This run uses the IHP SG13G2 PDK with a modified .lib file. The gates' delay, capacitance and power values were changed, so the results differ from those of the original IHP SG13G2. The other PDK files (.lef, .gds, wire RC) are unchanged.

--- config.mk ---
export PLATFORM = ihp-sg13g2
export DESIGN_NAME = parity_ecc_scrubber
export DESIGN_NICKNAME = d
export VERILOG_FILES = /design/src/rtl/parity_ecc_scrubber.sv
export SDC_FILE = /design/constraint.sdc
export NUM_CORES = 1
export LEC_CHECK = 0
export BUFFER_PORTS_ARGS = -buffer_cell sg13g2_buf_2
export CAP_MARGIN = 25
export CORE_ASPECT_RATIO = 0.8
export CORE_MARGIN = 22
export CORE_UTILIZATION = 35
export DETAILED_ROUTE_END_ITERATION = 10
export HOLD_SLACK_MARGIN = 0.08
export LIB_FILES = /design/modified/sg13g2_stdcell_typ_1p20V_25C.lib
export SKIP_CTS_REPAIR_TIMING = 1
export SLEW_MARGIN = 20
export SYNTH_ARGS = -nofsm -noshare
export SYNTH_HDL_FRONTEND = slang
export SYNTH_SLANG_ARGS = --single-unit
--- constraint.sdc ---
create_clock -name clk -period 1.05 [get_ports clk]
set_clock_uncertainty 0.15 [all_clocks]
set_input_delay 0.0525 -clock clk [delete_from_list [all_inputs] [get_ports clk]]
set_output_delay 0.0525 -clock clk [all_outputs]
set_load 0.005 [all_outputs]
--- src/rtl/parity_ecc_scrubber.sv ---
// parity_ecc_scrubber: background parity scrubber for {data, parity} memories.
// Walks cfg_num_words addresses from cfg_base_addr, one outstanding read at a
// time. It checks even parity on each response and reports the error count,
// the first failing address, a done pulse and a sticky irq.
// Optional macro SCRUB_THROTTLE_EN adds cfg_gap and a GAP state. GAP inserts
// idle cycles between a non-final response and the next request.
module parity_ecc_scrubber #(
   parameter int DATA_WIDTH = 8,
   parameter int ADDR_WIDTH = 10,
   parameter int CNT_WIDTH  = 16
) (
   input  logic                  clk,
   input  logic                  rst_n,
   input  logic                  start,
   input  logic                  stop,
   input  logic [ADDR_WIDTH-1:0] cfg_base_addr,
   input  logic [ADDR_WIDTH:0]   cfg_num_words,
`ifdef SCRUB_THROTTLE_EN
   input  logic [7:0]            cfg_gap,
`endif
   input  logic                  err_clr,
   output logic                  mem_req,
   output logic [ADDR_WIDTH-1:0] mem_addr,
   input  logic                  mem_gnt,
   input  logic                  mem_rvalid,
   input  logic [DATA_WIDTH:0]   mem_rdata,
   output logic                  busy,
   output logic                  done,
   output logic [CNT_WIDTH-1:0]  err_count,
   output logic [ADDR_WIDTH-1:0] first_err_addr,
   output logic                  first_err_valid,
   output logic                  irq
);

   typedef enum logic [2:0] {
      S_IDLE, S_REQ, S_WAIT, S_DONE
`ifdef SCRUB_THROTTLE_EN
      , S_GAP
`endif
   } state_t;

   state_t                state, state_nxt;
   logic [ADDR_WIDTH-1:0] cur_addr;
   logic [ADDR_WIDTH:0]   remaining;
   logic                  abort;
   logic                  rsp, par_err;
`ifdef SCRUB_THROTTLE_EN
   logic [7:0]            gap_cfg, gap_cnt;
`endif

   // A response only counts while a read is outstanding.
   assign rsp     = (state == S_WAIT) && mem_rvalid;
   assign par_err = rsp && (mem_rdata[0] != ^mem_rdata[DATA_WIDTH:1]);

   // State register
   always_ff @(posedge clk or negedge rst_n) begin
      if (!rst_n) state <= S_IDLE;
      else        state <= state_nxt;
   end

   // Next-state logic; a grant in the same cycle as stop wins over the stop
   always_comb begin
      state_nxt = state;
      case (state)
         S_IDLE: if (start) state_nxt = (cfg_num_words == '0) ? S_DONE : S_REQ;
         S_REQ: begin
            if (mem_gnt)   state_nxt = S_WAIT;
            else if (stop) state_nxt = S_IDLE;
         end
         S_WAIT: begin
            if (mem_rvalid) begin
               if (abort || stop)       state_nxt = S_IDLE;
               else if (remaining == 1) state_nxt = S_DONE;
`ifdef SCRUB_THROTTLE_EN
               else                     state_nxt = (gap_cfg == '0) ? S_REQ : S_GAP;
`else
               else                     state_nxt = S_REQ;
`endif
            end
         end
         S_DONE: state_nxt = S_IDLE;
`ifdef SCRUB_THROTTLE_EN
         S_GAP: begin
            if (stop)               state_nxt = S_IDLE;
            else if (gap_cnt <= 1)  state_nxt = S_REQ;
         end
`endif
         default: state_nxt = S_IDLE;
      endcase
   end

   // Outputs decoded from the registered state
   always_comb begin
      mem_req  = (state == S_REQ);
      mem_addr = cur_addr;
      busy     = (state != S_IDLE);
      done     = (state == S_DONE);
   end

   // Pass bookkeeping: address walk, words left, abort request
   always_ff @(posedge clk or negedge rst_n) begin
      if (!rst_n) begin
         cur_addr  <= '0;
         remaining <= '0;
         abort     <= 1'b0;
      end else begin
         if (state == S_IDLE && start) begin
            cur_addr  <= cfg_base_addr;
            remaining <= cfg_num_words;
            abort     <= 1'b0;
         end
         // Stop after the grant must still drain the outstanding read.
         if ((state == S_REQ && mem_gnt && stop) || (state == S_WAIT && stop))
            abort <= 1'b1;
         if (rsp) begin
            cur_addr  <= cur_addr + 1'b1;
            remaining <= remaining - 1'b1;
         end
      end
   end

`ifdef SCRUB_THROTTLE_EN
   // Gap length is frozen at start; the counter reloads on each response.
   always_ff @(posedge clk or negedge rst_n) begin
      if (!rst_n) begin
         gap_cfg <= '0;
         gap_cnt <= '0;
      end else begin
         if (state == S_IDLE && start) gap_cfg <= cfg_gap;
         if (rsp)                      gap_cnt <= gap_cfg;
         else if (state == S_GAP)      gap_cnt <= gap_cnt - 1'b1;
      end
   end
`endif

   // Error status; a clear in the same cycle drops the new error
   always_ff @(posedge clk or negedge rst_n) begin
      if (!rst_n) begin
         err_count       <= '0;
         first_err_addr  <= '0;
         first_err_valid <= 1'b0;
         irq             <= 1'b0;
      end else if (err_clr) begin
         err_count       <= '0;
         first_err_addr  <= '0;
         first_err_valid <= 1'b0;
         irq             <= 1'b0;
      end else if (par_err) begin
         if (!(&err_count)) err_count <= err_count + 1'b1;
         irq <= 1'b1;
         if (!first_err_valid) begin
            first_err_addr  <= cur_addr;
            first_err_valid <= 1'b1;
         end
      end
   end

endmodule

--- ihp-sg13g2_excerpts/config.mk ---
# Excerpt of ihp-sg13g2/config.mk
# The design's config.mk overrides what is set with ?=.
export DONT_USE_CELLS += \
sg13g2_lgcp_1 \
sg13g2_sighold \
sg13g2_slgcp_1 \
sg13g2_dfrbp_2
export MIN_ROUTING_LAYER    ?= Metal2
export MAX_ROUTING_LAYER    ?= Metal5
--- ihp-sg13g2_excerpts/tech.lef ---
# Excerpt of ihp-sg13g2/lef/sg13g2_tech.lef
LAYER Metal2
  TYPE ROUTING ;
  DIRECTION VERTICAL ;
  PITCH 0.48 ;
  WIDTH 0.20 ;
END Metal2
LAYER Metal3
  TYPE ROUTING ;
  DIRECTION HORIZONTAL ;
  PITCH 0.42 ;
  WIDTH 0.20 ;
END Metal3
LAYER Metal4
  TYPE ROUTING ;
  DIRECTION VERTICAL ;
  PITCH 0.48 ;
  WIDTH 0.20 ;
END Metal4
LAYER Metal5
  TYPE ROUTING ;
  DIRECTION HORIZONTAL ;
  PITCH 0.42 ;
  WIDTH 0.20 ;
END Metal5
# Excerpt of ihp-sg13g2/lef/sg13g2_stdcell.lef
SITE CoreSite
  CLASS CORE ;
  SIZE 0.48 BY 3.78 ;
END CoreSite
--- ihp-sg13g2_excerpts/setRC.tcl ---
# Excerpt of ihp-sg13g2/setRC.tcl
# Resistance in kohm and capacitance in pF, per um of wire. Final timing uses extracted values instead.
set_layer_rc -layer Metal2 -resistance 2.53519E-03 -capacitance 1.69121E-04
set_layer_rc -layer Metal3 -resistance 1.54329E-03 -capacitance 1.82832E-04
set_layer_rc -layer Metal4 -resistance 6.31424E-04 -capacitance 1.66454E-04
set_layer_rc -layer Metal5 -resistance 6.84051E-04 -capacitance 8.57431E-05
set_wire_rc -signal -resistance 2.07259E-03 -capacitance 1.73072E-04
set_wire_rc -clock -resistance 2.48603E-03 -capacitance 1.44812E-04
--- ihp-sg13g2_excerpts/modified/cells.lib ---
/* modified .lib (not the original values) */
/* An excerpt, not the whole library; the values are the modified ones that the flow read. It holds,
   for a selection of cell families, the type with the most total area after synthesis of run 1. It
   also covers part of the worst setup path after layout of run 1. Delay tables are given for some
   arcs of that path, cut to the rows and columns near its slews and loads. The other tables are
   samples, cut to their first index points. Everything else is left out. */
/* /design/modified/sg13g2_stdcell_typ_1p20V_25C.lib (modified) */
library (sg13g2_stdcell_typ_1p20V_25C) {
  delay_model : table_lookup;
  capacitive_load_unit (1,pf);
  leakage_power_unit : "1pW";
  time_unit : "1ns";
  voltage_unit : "1V";
  nom_voltage : 1.2;
  power_lut_template (POWER_7x7ds1) {
    variable_1 : input_transition_time;
    variable_2 : total_output_net_capacitance;
  }
  lu_table_template (TIMING_DELAY_7x7ds1) {
    variable_1 : input_net_transition;
    variable_2 : total_output_net_capacitance;
  }
  power_lut_template (passive_POWER_7x1ds1) {
    variable_1 : input_transition_time;
  }
  cell (sg13g2_a21oi_1) {
    area : 9.072;
    cell_leakage_power : 88.1473;
    pin (Y) {
      direction : "output";
      function : "!((A1*A2)+B1)";
      timing () {
        related_pin : "A2";
        timing_sense : negative_unate;
        timing_type : combinational;
        cell_rise (TIMING_DELAY_7x7ds1) {
          index_1 ("0.0186, 0.0966, 0.174");
          index_2 ("0.001, 0.0234, 0.039");
          values ( \
            "0.0456048, 0.154754, 0.229742", \
            "0.0689933, 0.182299, 0.257404", \
            "0.0831129, 0.205405, 0.281233" \
          );
        }
      }
      internal_power () {
        related_pin : "B1";
        rise_power (POWER_7x7ds1) {
          index_1 ("0.0186, 0.0966");
          index_2 ("0.001, 0.0234, 0.039");
          values ( \
            "0.00141106, 0.0016926, 0.00166662", \
            "0.00137366, 0.00153601, 0.00156623" \
          );
        }
      }
    }
    pin (A1) {
      direction : "input";
      capacitance : 0.00313448;
    }
    pin (A2) {
      direction : "input";
      capacitance : 0.00317147;
    }
    pin (B1) {
      direction : "input";
      capacitance : 0.00299342;
    }
  }
  cell (sg13g2_and2_1) {
    area : 9.072;
    cell_leakage_power : 176.141;
    pin (X) {
      direction : "output";
      function : "(A*B)";
      timing () {
        related_pin : "A";
        timing_sense : positive_unate;
        timing_type : combinational;
        cell_rise (TIMING_DELAY_7x7ds1) {
          index_1 ("0.0186, 0.0966, 0.174");
          index_2 ("0.001, 0.0234");
          values ( \
            "0.0510491, 0.104013", \
            "0.0758351, 0.129549", \
            "0.0921005, 0.14645" \
          );
        }
      }
    }
    pin (A) {
      direction : "input";
      capacitance : 0.00302565;
    }
    pin (B) {
      direction : "input";
      capacitance : 0.00301798;
    }
  }
  cell (sg13g2_buf_1) {
    area : 7.2576;
    cell_leakage_power : 98.1821;
    pin (X) {
      direction : "output";
      function : "A";
    }
    pin (A) {
      direction : "input";
      capacitance : 0.0026708;
    }
  }
  cell (sg13g2_buf_2) {
    area : 9.072;
    pin (X) {
      direction : "output";
      function : "A";
      timing () {
        related_pin : "A";
        timing_sense : positive_unate;
        timing_type : combinational;
        cell_fall (TIMING_DELAY_7x7ds1) {
          index_1 ("0.0186, 0.0966");
          index_2 ("0.001, 0.0468");
          values ( \
            "0.0567744, 0.113988", \
            "0.0905157, 0.148939" \
          );
        }
      }
    }
    pin (A) {
      direction : "input";
      capacitance : 0.00309073;
    }
  }
  cell (sg13g2_dfrbpq_1) {
    area : 48.9888;
    cell_leakage_power : 714.722;
    pin (Q) {
      direction : "output";
      function : "IQ";
      timing () {
        related_pin : "CLK";
        timing_sense : non_unate;
        timing_type : rising_edge;
        cell_rise (TIMING_DELAY_7x7ds1) {
          index_1 ("0.0186, 0.0966");
          index_2 ("0.001, 0.0234");
          values ( \
            "0.090661, 0.128502", \
            "0.112452, 0.150627" \
          );
        }
      }
    }
    pin (CLK) {
      direction : "input";
      capacitance : 0.0034898;
      internal_power () {
        rise_power (passive_POWER_7x1ds1) {
          index_1 ("0.0186, 0.0966, 0.174");
          values ( \
            "0.0100526, 0.00970106, 0.00972508" \
          );
        }
      }
    }
    pin (D) {
      direction : "input";
      capacitance : 0.00178872;
    }
    pin (RESET_B) {
      direction : "input";
      capacitance : 0.00640919;
    }
    ff (IQ,IQN) {
      clear : "RESET_B'";
      clocked_on : "CLK";
      next_state : "D";
    }
  }
  cell (sg13g2_dlygate4sd3_1) {
    area : 16.3296;
    pin (X) {
      direction : "output";
      function : "A";
      timing () {
        related_pin : "A";
        timing_sense : positive_unate;
        timing_type : combinational;
        cell_fall (TIMING_DELAY_7x7ds1) {
          index_1 ("0.0186, 0.0966");
          index_2 ("0.001, 0.0234");
          values ( \
            "0.333805, 0.406458", \
            "0.37393, 0.446561" \
          );
        }
      }
    }
    pin (A) {
      direction : "input";
      capacitance : 0.00177206;
    }
  }
  cell (sg13g2_inv_1) {
    area : 5.4432;
    cell_leakage_power : 49.1425;
    pin (Y) {
      direction : "output";
      function : "!(A)";
      timing () {
        related_pin : "A";
        timing_sense : negative_unate;
        timing_type : combinational;
        cell_rise (TIMING_DELAY_7x7ds1) {
          index_1 ("0.0186, 0.0966");
          index_2 ("0.001, 0.0234, 0.039");
          values ( \
            "0.0197421, 0.081501, 0.123012", \
            "0.0382401, 0.122284, 0.165448" \
          );
        }
      }
    }
    pin (A) {
      direction : "input";
      capacitance : 0.00361299;
    }
  }
  cell (sg13g2_mux2_2) {
    area : 19.9584;
    cell_leakage_power : 222.69;
    pin (X) {
      direction : "output";
      function : "(!S*A0)+(S*A1)";
      timing () {
        related_pin : "A0";
        timing_sense : positive_unate;
        timing_type : combinational;
        cell_rise (TIMING_DELAY_7x7ds1) {
          index_1 ("0.0186, 0.0966");
          index_2 ("0.001, 0.0468, 0.078");
          values ( \
            "0.0810103, 0.150986, 0.190777", \
            "0.11492, 0.185298, 0.225023" \
          );
        }
      }
    }
    pin (A0) {
      direction : "input";
      capacitance : 0.00357598;
    }
    pin (A1) {
      direction : "input";
      capacitance : 0.0037091;
    }
    pin (S) {
      direction : "input";
      capacitance : 0.00650441;
    }
  }
  cell (sg13g2_nand2_1) {
    area : 7.2576;
    cell_leakage_power : 81.2456;
    pin (Y) {
      direction : "output";
      function : "!(A*B)";
      timing () {
        related_pin : "A";
        timing_sense : negative_unate;
        timing_type : combinational;
        cell_rise (TIMING_DELAY_7x7ds1) {
          index_1 ("0.0186, 0.0966");
          index_2 ("0.001, 0.0234");
          values ( \
            "0.0127221, 0.0486418", \
            "0.0244751, 0.0725273" \
          );
        }
      }
    }
    pin (A) {
      direction : "input";
      capacitance : 0.00308795;
    }
    pin (B) {
      direction : "input";
      capacitance : 0.00318659;
    }
  }
  cell (sg13g2_nor2_1) {
    area : 7.2576;
    cell_leakage_power : 96.1913;
    pin (Y) {
      direction : "output";
      function : "!(A+B)";
      timing () {
        related_pin : "A";
        timing_sense : negative_unate;
        timing_type : combinational;
        cell_rise (TIMING_DELAY_7x7ds1) {
          index_1 ("0.0186, 0.0966");
          index_2 ("0.001, 0.0234");
          values ( \
            "0.0226519, 0.0933752", \
            "0.0354297, 0.110182" \
          );
        }
      }
      internal_power () {
        related_pin : "B";
        rise_power (POWER_7x7ds1) {
          index_1 ("0.0186, 0.0966, 0.174");
          index_2 ("0.001, 0.0234, 0.039");
          values ( \
            "0.00225438, 0.00267604, 0.00267857", \
            "0.00217019, 0.00242041, 0.00245625", \
            "0.00232571, 0.00239808, 0.0024173" \
          );
        }
      }
    }
    pin (A) {
      direction : "input";
      capacitance : 0.00310149;
    }
    pin (B) {
      direction : "input";
      capacitance : 0.00297744;
    }
  }
  cell (sg13g2_o21ai_1) {
    area : 9.072;
    cell_leakage_power : 189.96;
    pin (Y) {
      direction : "output";
      function : "!((A1+A2)*B1)";
      timing () {
        related_pin : "A1";
        timing_sense : negative_unate;
        timing_type : combinational;
        cell_rise (TIMING_DELAY_7x7ds1) {
          index_1 ("0.0186, 0.0966");
          index_2 ("0.001, 0.0234");
          values ( \
            "0.0534732, 0.178902", \
            "0.0762786, 0.204826" \
          );
        }
      }
    }
    pin (A1) {
      direction : "input";
      capacitance : 0.00313554;
    }
    pin (A2) {
      direction : "input";
      capacitance : 0.00310676;
    }
    pin (B1) {
      direction : "input";
      capacitance : 0.00298496;
    }
  }
  cell (sg13g2_or2_1) {
    area : 9.072;
    cell_leakage_power : 87.3202;
    pin (X) {
      direction : "output";
      function : "(A+B)";
    }
    pin (A) {
      direction : "input";
      capacitance : 0.00274031;
    }
    pin (B) {
      direction : "input";
      capacitance : 0.0025498;
    }
  }
  cell (sg13g2_or3_1) {
    area : 12.7008;
    pin (X) {
      direction : "output";
      function : "(A+B+C)";
      timing () {
        related_pin : "B";
        timing_sense : positive_unate;
        timing_type : combinational;
        cell_fall (TIMING_DELAY_7x7ds1) {
          index_1 ("0.0186, 0.0966");
          index_2 ("0.001, 0.0234");
          values ( \
            "0.102486, 0.162475", \
            "0.125018, 0.185222" \
          );
        }
      }
    }
    pin (A) {
      direction : "input";
      capacitance : 0.0028796;
    }
    pin (B) {
      direction : "input";
      capacitance : 0.00280567;
    }
    pin (C) {
      direction : "input";
      capacitance : 0.00266742;
    }
  }
  cell (sg13g2_xnor2_1) {
    area : 14.5152;
    cell_leakage_power : 253.197;
    pin (Y) {
      direction : "output";
      function : "!(A^B)";
      timing () {
        related_pin : "A";
        timing_sense : non_unate;
        timing_type : combinational;
        cell_rise (TIMING_DELAY_7x7ds1) {
          index_1 ("0.0186, 0.0966, 0.174");
          index_2 ("0.001, 0.0234, 0.039");
          values ( \
            "0.042429, 0.145404, 0.215551", \
            "0.0639115, 0.170495, 0.240926", \
            "0.0772568, 0.192166, 0.263206" \
          );
        }
      }
    }
    pin (A) {
      direction : "input";
      capacitance : 0.00618397;
    }
    pin (B) {
      direction : "input";
      capacitance : 0.00559714;
    }
  }
}
(results with the modified .lib)
* Cells and area after synthesis of run 1, for the excerpt's cell types
** Cells by type
- dfrbpq_1 :: count 51, total area 2498.4 µm²
- a21oi_1 :: count 31, total area 281.2 µm²
- nor2_1 :: count 35, total area 254.0 µm²
- xnor2_1 :: count 14, total area 203.2 µm²
- nand2_1 :: count 27, total area 196.0 µm²
- o21ai_1 :: count 20, total area 181.4 µm²
- mux2_2 :: count 8, total area 159.7 µm²
- inv_1 :: count 27, total area 147.0 µm²
- buf_1 :: count 15, total area 108.9 µm²
- and2_1 :: count 9, total area 81.6 µm²
- or2_1 :: count 3, total area 27.2 µm²
- buf_2 :: count 2, total area 18.1 µm²
- or3_1 :: count 1, total area 12.7 µm²
- other types (14) :: count 118, total area 1368.0 µm²
- total :: count 361, total area 5537.5 µm²

* Worst setup path after layout of run 1, arc by arc
Extracted parasitics: loads include the wires, and delays are computed at the effective capacitance, not at the whole load.
** Start of the path
- Path type :: input to register
- Input arrival :: 0.0525 ns
** Arc by arc
- dlygate4sd3_1 :: arc A->X, edges fall->fall, input wire delay 0.0000 ns, input transition 0.0001 ns, output load 0.0042 pF, cell delay 0.3347 ns
- buf_2 :: arc A->X, edges fall->fall, input wire delay 0.0000 ns, input transition 0.0375 ns, output load 0.0144 pF, cell delay 0.0818 ns
- or3_1 :: arc B->X, edges fall->fall, input wire delay 0.0001 ns, input transition 0.0321 ns, output load 0.0026 pF, cell delay 0.1106 ns
- dlygate4sd3_1 :: arc A->X, edges fall->fall, input wire delay 0.0000 ns, input transition 0.0262 ns, output load 0.0037 pF, cell delay 0.3464 ns
- a21oi_1 :: arc A2->Y, edges fall->rise, input wire delay 0.0000 ns, input transition 0.0360 ns, output load 0.0026 pF, cell delay 0.0588 ns
** At the end point
- Arrival :: 0.9850 ns
- Required time :: 1.0000 ns
- Slack :: 0.0150 ns

(results with the modified .lib)
==> summary.md, run 1 <==
| Metric | Value |
|---|---|
| GP Congestion | approximately 0.53 |
| Ports | between 70 and 80 |
| Num rows | 29 |
| Max clock buf depth | 2 |
| Overflow after GRT | 0 |
| Initial DRC Count | ~110 |
| Post-synth top area cell | dfrbpq_1 |
| Min Hold Slack | about 0.059 ns |
| Die Wd | ~180 um |
| RSZ-0062 raised after global routing | yes |
| FF/Latch Area | ~0.0025 mm^2 |
| Startpoint Class | primary input |
| Grt peak-use layer | Metal2 |
| Starting density of the core | 36.04% |
| Clock latency on the worst-skew pair | 0.17 ns |
| CTS tree | done |
| Core ar. | approximately 0.015 mm^2 |
| Vias/cell | 5.853 |
| Worst setup path startpoint | stop |
| Fin Setup TNS | 0 ns |
| Die Ht | roughly 160 um |
| Slew Limit Headroom | around nine tenths |
| HP Class | reg2reg |
| Ratio of cells with drive above 1 in the final layout | a little over a fifth |
| Seq cells post-synth | 51 |
| Final wirelength | 13,720 um |
| TritonCTS Sinks | just over 50 |
| Hold Path End | mem_addr[3]$_DFFE_PN0P_ |
| Syn Nets | 398 |
| R2r endpoint | err_count[12]$_DFFE_PN0P_ |
| Commonest cells after routing, fill and taps aside | buf_2 (88), dlygate4sd3_1 (57), dfrbpq_1 (51) |
| Diode count | 0 |
| DP HPWL | approximately 11,000 um |
| Grt Metal4 use | 0% |
| Remaining antenna violation count | 0 |
| Leakage | between 700 and 800 nW |
| Area share of the largest cell type after synthesis | 45.12% |
| Vias in the first global route | 3,126 |
| Clock transition at path regs | about 0.03 ns |
| Layout area overhead | 41.15% |
| Peak supply drop | 0.01577 V |
| R2R setup slack | approximately 0.040 ns |
| Time the worst path needs with I/O delays and setup | 1.035 ns |
| Detailed-route DRC error count | 0 |
| Seq/Total Area, Yosys | 45.12% |
| Avg Cell Area, Syn | between 15 and 20 um^2 |
| Pin count of the biggest net entering global routing | 9 |
| Drt first pass iters | 4 |
| Period utilisation layout | a little over nine tenths |
| First-pass GRT wire length | 20,100 um |
| Hold-critical path depth | 2 |
| CP Max Fanout | 4 |
| Data arrival, critical path | 0.99 ns |
| Metal2 usage | between 10% and 20% |
| Setup Viol. Count Final | 0 |
| Most common cell after layout, fill and taps aside | buf_2 |
| Post-Syn Instances | between 300 and 400 |
| Worst Setup Path Type | in2reg |
| Global-route track usage on Metal3 | between 10% and 20% |
| Total GRT Usage | 6.087% |
| Filler cells | 885 |
| Measured slew at the worst slew-check pin | 0.2408 ns |
| Max-fanout violation count | 0 |
| Port buffer count | 77 |
| FMAX | a little under 1000 MHz |
| R2R depth | 7 |
| PwrDens | about 800 mW/mm^2 |
| Tap cells | 0 |
| Pins over their slew limit | 0 |
| Vias | between 3k and 4k |
| Worst r2r src | err_count[2]$_DFFE_PN0P_ |
| Clock root buffer | buf_8 |
| HP Start | mem_addr[3]$_DFFE_PN0P_ |
| Die area | around 0.029 mm^2 |
| Antenna violations before repair | 0 |
| Area occupied by multi-input gates | ~0.0028 mm^2 |
| Wire per inst | about 25 um |
| Yosys warns | 1 |
| Status | finished clean |
| Post-synth cell types | 27 |
| CP Data Required Time | 1.00 ns |
| H-tree depth | 3 |
| Top cells by area, synth | dfrbpq_1 (45%), a21oi_1 (5.1%), a221oi_1 (4.7%) |
| Final hold vios | 0 |
| Nets | roughly 600 |
| Number of buffers created by CTS | 9 |
| Worst Setup End Kind | register |
| Max-Cap Viols | 0 |
| Synth Cell Area | approximately 0.0055 mm^2 |
state kept, by name, summed over array words and instances, names as in the netlist:
signal          cells
abort               1
err_count          16
first_err_addr     10
irq                 1
mem_addr           10
remaining          11
state               2
where the power goes:
group          switching, mW  internal, mW
clock                  0.577         0.481
combinational           1.11         0.925
sequential             0.275          2.97
total                   1.96          4.38
kinds of logic after synthesis:
kind of cell | Yosys count | synth area share, %
AO/OA/AOI/OAI | 71 | 13.50
AND/OR/NAND/NOR | 162 | 26.15
XOR/XNOR | 15 | 3.932
multiplexers | 16 | 5.505
buffers and inverters | 46 | 5.800
flip-flops | 51 | 45.12
routing by layer:
metal / vias to the layer above / wire, um
Metal1: 1693 / -
Metal2: 1478 / 6890
Metal3: 48 / 6605
Metal4: 0 / 219
Metal5: - / 0
cell usage after synthesis, drive strengths merged:
cell type / count
a21o: 1
a21oi: 31
a221oi: 18
a22oi: 1
and2: 9
and3: 5
and4: 3
buf: 19
dfrbpq: 51
inv: 27
mux2: 16
nand2: 27
nand2b: 11
nand3: 15
nand4: 9
nor2: 35
nor2b: 14
nor3: 10
nor4: 20
o21ai: 20
or2: 3
or3: 1
xnor2: 14
xor2: 1
worst max path at each step:
stage | endpoint | cells after the start | slack [ns]
2_1_floorplan | err_count[2]$_DFFE_PN0P_ | 6 | -0.01
6_report | state[0]$_DFFE_PN0P_ | 5 | 0.01
3_3_place_gp | err_count[4]$_DFFE_PN0P_ | 9 | -0.04
3_5_place_dp | err_count[4]$_DFFE_PN0P_ | 9 | -0.07
4_1_cts | err_count[12]$_DFFE_PN0P_ | 7 | 0.009
5_1_grt | err_count[12]$_DFFE_PN0P_ | 7 | -0.002
through the flow:
stage | std cells | worst slack (ns) | instance area, um^2 | power (mW) | utilization [%]
floorplan | 361 | -0.01107 | 5539 | 4.158 | -
global placement | 479 | -0.04494 | 6608 | 4.878 | 43.01
detailed placement | 479 | -0.07270 | 6608 | 4.925 | 43.01
CTS | 493 | 0.009158 | 6848 | 5.997 | 44.57
global route | 550 | -0.001850 | 7816 | 6.694 | 50.87
finish | 550 | 0.01496 | 7816 | 6.337 | 50.87
final cells by class:
| type | count | share of cell area, % |
|---|---|---|
| flip-flops and latches | 51 | 31.96 |
| repair buffers | 194 | 27.88 |
| clock buffers | 9 | 2.716 |
| inverters | 27 | 1.880 |
| clock inverters | 5 | 0.3482 |
| multi-input cells | 264 | 35.21 |
worst max-delay path, stage by stage:
cell	delay, ns
dlygate4sd3_1	0.33
buf_2	0.08
or3_1	0.11
dlygate4sd3_1	0.35
a21oi_1	0.06
(Power assumes the default switching activity.)
==> run 2, diff against run 1 <==
CELL_PAD_IN_SITES_DETAIL_PLACEMENT = 0   (was unset)
CELL_PAD_IN_SITES_GLOBAL_PLACEMENT = 2   (was unset)
CORE_MARGIN = unset   (was 22)
CORE_UTILIZATION = 31   (was 35)
PLACE_DENSITY_LB_ADDON = 0.1   (was unset)
(results with the modified .lib)
==> summary.md, run 2 (synthesis gave the netlist of run 1 again) <==
| Metric | Value |
|---|---|
| Startpoint Class | primary input |
| GP Congestion | about 0.50 |
| Initial DRC Count | 147 |
| RSZ-0062 raised after global routing | yes |
| Post-layout util | a little under half |
| Number of buffers created by CTS | 9 |
| Period utilisation layout | between 90% and 100% |
| Die Ht | 154.5 um |
| CTS tree | done |
| Die Wd | approximately 180 um |
| Ratio of cells with drive above 1 in the final layout | a little under a quarter |
| Fin Setup TNS | 0 ns |
| TritonCTS Sinks | 51 |
| Vias | 3,247 |
| Data arrival, critical path | between 0.9 and 1 ns |
| Overflow after GRT | 0 |
| Core ar. | between 0.015 and 0.02 mm^2 |
| R2R setup slack | about 0.050 ns |
| Pin count of the biggest net entering global routing | 9 |
| Vias/cell | between 5 and 6 |
| Slew Limit Headroom | between 80 and 90% |
| Max reg flops | 16 |
| PwrDens | approximately 800 mW/mm^2 |
| Largest registers | err_count x16, remaining x11 |
| Clock latency on the worst-skew pair | around 0.17 ns |
| Peak supply drop | 0.009429 V |
| Setup WS post-layout | 0.02102 ns |
| Worst Setup End Kind | register |
| Final hold vios | 0 |
| First-pass GRT wire length | 20,860 um |
| Dpl cells | just under 500 |
| Tap cells | 0 |
| FMAX | slightly below 1000 MHz |
| Clock transition at path regs | ~0.030 ns |
| Ports | 78 |
| Remaining antenna violation count | 0 |
| Vias in the first global route | between 3k and 4k |
| Fin area | ~0.008 mm^2 |
| Detailed-route DRC error count | 0 |
| CP Data Required Time | 1.00 ns |
| Placement Cell Area | 0.006590 mm^2 |
| Min Hold Slack | ~0.058 ns |
| Pins over their slew limit | 0 |
| Final wirelength | roughly 14,000 um |
| Setup Viol. Count Final | 0 |
| Nets | 595 |
| Num rows | 31 |
| Largest reg by FF count | err_count |
| Starting density of the core | 31.76% |
| Antenna violations before repair | 0 |
| Max clock buf depth | 2 |
| Commonest cells after routing, fill and taps aside | buf_2 (94), dlygate4sd3_1 (58), dfrbpq_1 (50) |
| Time the worst path needs with I/O delays and setup | 1.029 ns |
| Wl on Metal2 | between 6000 and 7000 um |
| DR WL Metal4 | about 96 um |
| Filler cells | between 1k and 1.5k |
| WL Metal3 | about 7000 um |
| Diode count | 0 |
| Status | finished clean |
| Max-Cap Viols | 0 |
| Port buffer count | just under 80 |
| Total GRT Usage | under 10% |
| H-tree depth | 3 |
| CP Max Fanout | 4 |
| Layout area overhead | 43.84% |
| Pwr Total | 6.347 mW |
| Pre-CTS setup slack | -0.1235 ns |
| Measured slew at the worst slew-check pin | around 0.27 ns |
| Fin cells | about 560 |
| Max-fanout violation count | 0 |
| HP Class | reg2reg |
| Most common cell after layout, fill and taps aside | buf_2 |
| Drt first pass iters | 4 |
| Die area | 0.02850 mm^2 |
| Clock root buffer | buf_8 |
| Leakage | 900.3 nW |
| Worst Setup Path Type | in2reg |
| DP HPWL | ~11,000 um |
| Wire per inst | 25.18 um |
## run 2: changes by cell type in the layout (fill, tap and decap cells not counted), sizes merged
cell	before	now
buf	146	156
dlygate4sd3	57	58
## run 2: layer usage
layer | up-vias | track usage, % | part of all wire, %
Metal5 | - | 0 | 0
Metal1 | 1718 | - | -
Metal2 | 1504 | 13.97 | 49
Metal4 | 0 | 0 | 0.68
Metal3 | 25 | 11.85 | 50
## run 2: final cells by class
type | count | area [um^2] | area share, %
flip-flops and latches | 51 | 2500 | 31.39
clock buffers | 9 | 212.3 | 2.665
clock inverters | 5 | 27.22 | 0.3417
repair buffers | 205 | 2237 | 28.09
inverters | 27 | 147.0 | 1.845
multi-input cells | 264 | 2841 | 35.67
## run 2: where the power goes
group          internal (mW)  total, mW  switching [mW]
Clock                  0.481       1.05           0.572
Sequential              2.97       3.23           0.254
Combinational          0.938       2.06            1.13
Total                   4.39       6.35            1.95
## run 2: path summary, 6_finish.rpt
check | end | depth (start not counted) | start
max in group asynchronous | err_count[4]$_DFFE_PN0P_ | 3 | rst_n
worst min-delay path | first_err_addr[3]$_DFFE_PN0P_ | 2 | mem_addr[3]$_DFFE_PN0P_
worst max-delay path | state[0]$_DFFE_PN0P_ | 5 | stop
min in group asynchronous | remaining[0]$_DFFE_PN0P_ | 2 | rst_n
worst min register to register | first_err_addr[3]$_DFFE_PN0P_ | 2 | mem_addr[3]$_DFFE_PN0P_
worst max register to register | err_count[14]$_DFFE_PN0P_ | 6 | err_count[0]$_DFFE_PN0P_
## run 2: worst max-delay path, cell delays in order
cell and delay [ns]:
dlygate4sd3_1 0.33, buf_2 0.08, or3_1 0.11, dlygate4sd3_1 0.35
a21oi_1 0.06
==> run 3, diff against run 2 <==
REMOVE_ABC_BUFFERS = 1   (was unset)
(results with the modified .lib)
==> summary.md, run 3 (synthesis gave the netlist of run 1 again) <==
| Metric | Value |
|---|---|
| Largest reg by FF count | err_count |
| Starting density of the core | roughly a third |
| Largest registers | err_count x16, remaining x11 |
| Worst Setup End Kind | register |
| Pin count of the biggest net entering global routing | 9 |
| Core ar. | around 0.017 mm^2 |
| CP Data Required Time | 1.00 ns |
| H-tree depth | 3 |
| Drt first pass iters | 4 |
| Max-fanout violation count | 0 |
| Max clock buf depth | 2 |
| Status | finished clean |
| Hold Path End | remaining[7]$_DFFE_PN0P_ |
| Clock network power share | between 15 and 20% |
| Peak supply drop | approximately 0.0098 V |
| Dpl cells | ~490 |
| Setup Viol. Count Final | 0 |
| Number of buffers created by CTS | 9 |
| Internal power | around 4.4 mW |
| Vias | about 3.3k |
| Clock root buffer | buf_8 |
| TritonCTS Sinks | slightly above 50 |
| Detailed-route DRC error count | 0 |
| Final wirelength | approximately 15,000 um |
| Overflow after GRT | 0 |
| FMAX | 969.5 MHz |
| Flop pwr share | roughly half |
| Most common cell after layout, fill and taps aside | buf_2 |
| Ports | 78 |
| PwrDens | 797.3 mW/mm^2 |
| DP HPWL | ~11,000 um |
| Period utilisation layout | 98.24% |
| Port buffer count | 77 |
| Die Wd | 184.4 um |
| Vias in the first global route | 3,349 |
| Nets | 600 |
| Worst r2r src | err_count[0]$_DFFE_PN0P_ |
| Pre-CTS setup slack | -0.07541 ns |
| Pins over their slew limit | 0 |
| Fin Setup TNS | 0 ns |
| Initial DRC Count | 153 |
| Setup WS post-layout | about 0.019 ns |
| Max reg flops | 16 |
| Fin cells | between 500 and 600 |
| Vias/cell | about 5.8 |
| CTS tree | done |
| Startpoint Class | primary input |
| Data arrival, critical path | 0.99 ns |
| Antenna violations before repair | 0 |
| HP Class | reg2reg |
| R2r endpoint | err_count[8]$_DFFE_PN0P_ |
| R2R setup slack | approximately 0.060 ns |
| Num rows | 31 |
| Leakage | 882.3 nW |
| Measured slew at the worst slew-check pin | just under 0.3 ns |
| Wire per inst | about 26 um |
| Die area | 0.02850 mm^2 |
| Remaining antenna violation count | 0 |
| Gate power share | between 30% and 40% |
| Time the worst path needs with I/O delays and setup | between 1 and 1.5 ns |
| Final hold vios | 0 |
| Worst Setup Path Type | in2reg |
| Fin area | ~0.008 mm^2 |
| Diode count | 0 |
| NetSw | around 2.0 mW |
| Layout area overhead | 45.15% |
| Ratio of cells with drive above 1 in the final layout | 22.97% |
| R2R depth | 8 |
| Slew Limit Headroom | between 80 and 90% |
| CP Max Fanout | 3 |
| Pwr Total | 6.409 mW |
| GP Congestion | roughly 0.52 |
| Die Ht | approximately 150 um |
| HP Start | remaining[7]$_DFFE_PN0P_ |
| Clock transition at path regs | approximately 0.030 ns |
| Total GRT Usage | under 10% |
| Commonest cells after routing, fill and taps aside | buf_2 (87), dlygate4sd3_1 (57), buf_1 (54) |
| Hold-critical path depth | 2 |
| First-pass GRT wire length | about 22,000 um |
| Placement Cell Area | 0.006722 mm^2 |
| Net switching fraction of the power | 31.45% |
| Max-Cap Viols | 0 |
| Tap cells | 0 |
| Clock latency on the worst-skew pair | 0.17 ns |
| Filler cells | 1,097 |
==> run 3: stage by stage <==
stage | util (%) | hold slack [ns]
6_report | 46.10 | 0.05096
4_1_cts | 39.93 | -0.1661
3_3_place_gp | 38.55 | 0.02532
5_1_grt | 46.10 | 0.08486
3_5_place_dp | 38.55 | 0.02567
2_1_floorplan | - | -0.06640
==> run 3: power by group through the flow <==
stage	clock network, mW	registers [mW]	logic (mW)
finish	1.10	3.23	2.08
global route	1.21	3.28	2.34
CTS	1.13	3.25	1.69
detailed placement	0	3.28	1.67
global placement	0	3.27	1.69
floorplan	0	3.25	0.826
==> run 3: cell type report <==
class,instances,area (um^2),share of cell area (%)
multi-input combinational,264,2830,35.21
clock buffer,9,212.3,2.641
clock inverter,5,27.22,0.3386
timing repair buffer,210,2322,28.89
sequential,51,2498,31.08
inverter,27,147.0,1.828
==> run 3: layer usage <==
layer   vias to the layer above  track usage, %  routed length [um]
Metal3                       30           12.28                7191
Metal2                     1509           14.90                7200
Metal5                        -               0                   0
Metal4                        0               0                 148
Metal1                     1738               -                   -
==> run 3: how the worst max path moves through the flow <==
| stage | endpoint | startpoint | slack [ns] | cells past startpoint |
|---|---|---|---|---|
| finish | state[0]$_DFFE_PN0P_ | mem_gnt | 0.02 | 5 |
| global route | err_count[14]$_DFFE_PN0P_ | err_count[0]$_DFFE_PN0P_ | -0.005 | 6 |
| CTS | err_count[6]$_DFFE_PN0P_ | err_count[3]$_DFFE_PN0P_ | -0.01 | 6 |
| detailed placement | err_count[1]$_DFFE_PN0P_ | mem_rdata[7] | -0.08 | 8 |
| global placement | err_count[1]$_DFFE_PN0P_ | mem_rdata[7] | -0.07 | 8 |
| floorplan | err_count[2]$_DFFE_PN0P_ | mem_rdata[7] | -0.26 | 6 |
==> run 3: critical path: stages <==
cell and delay, ns:
dlygate4sd3_1 0.34, buf_2 0.08, or3_1 0.10, dlygate4sd3_1 0.35, a21oi_1 0.06
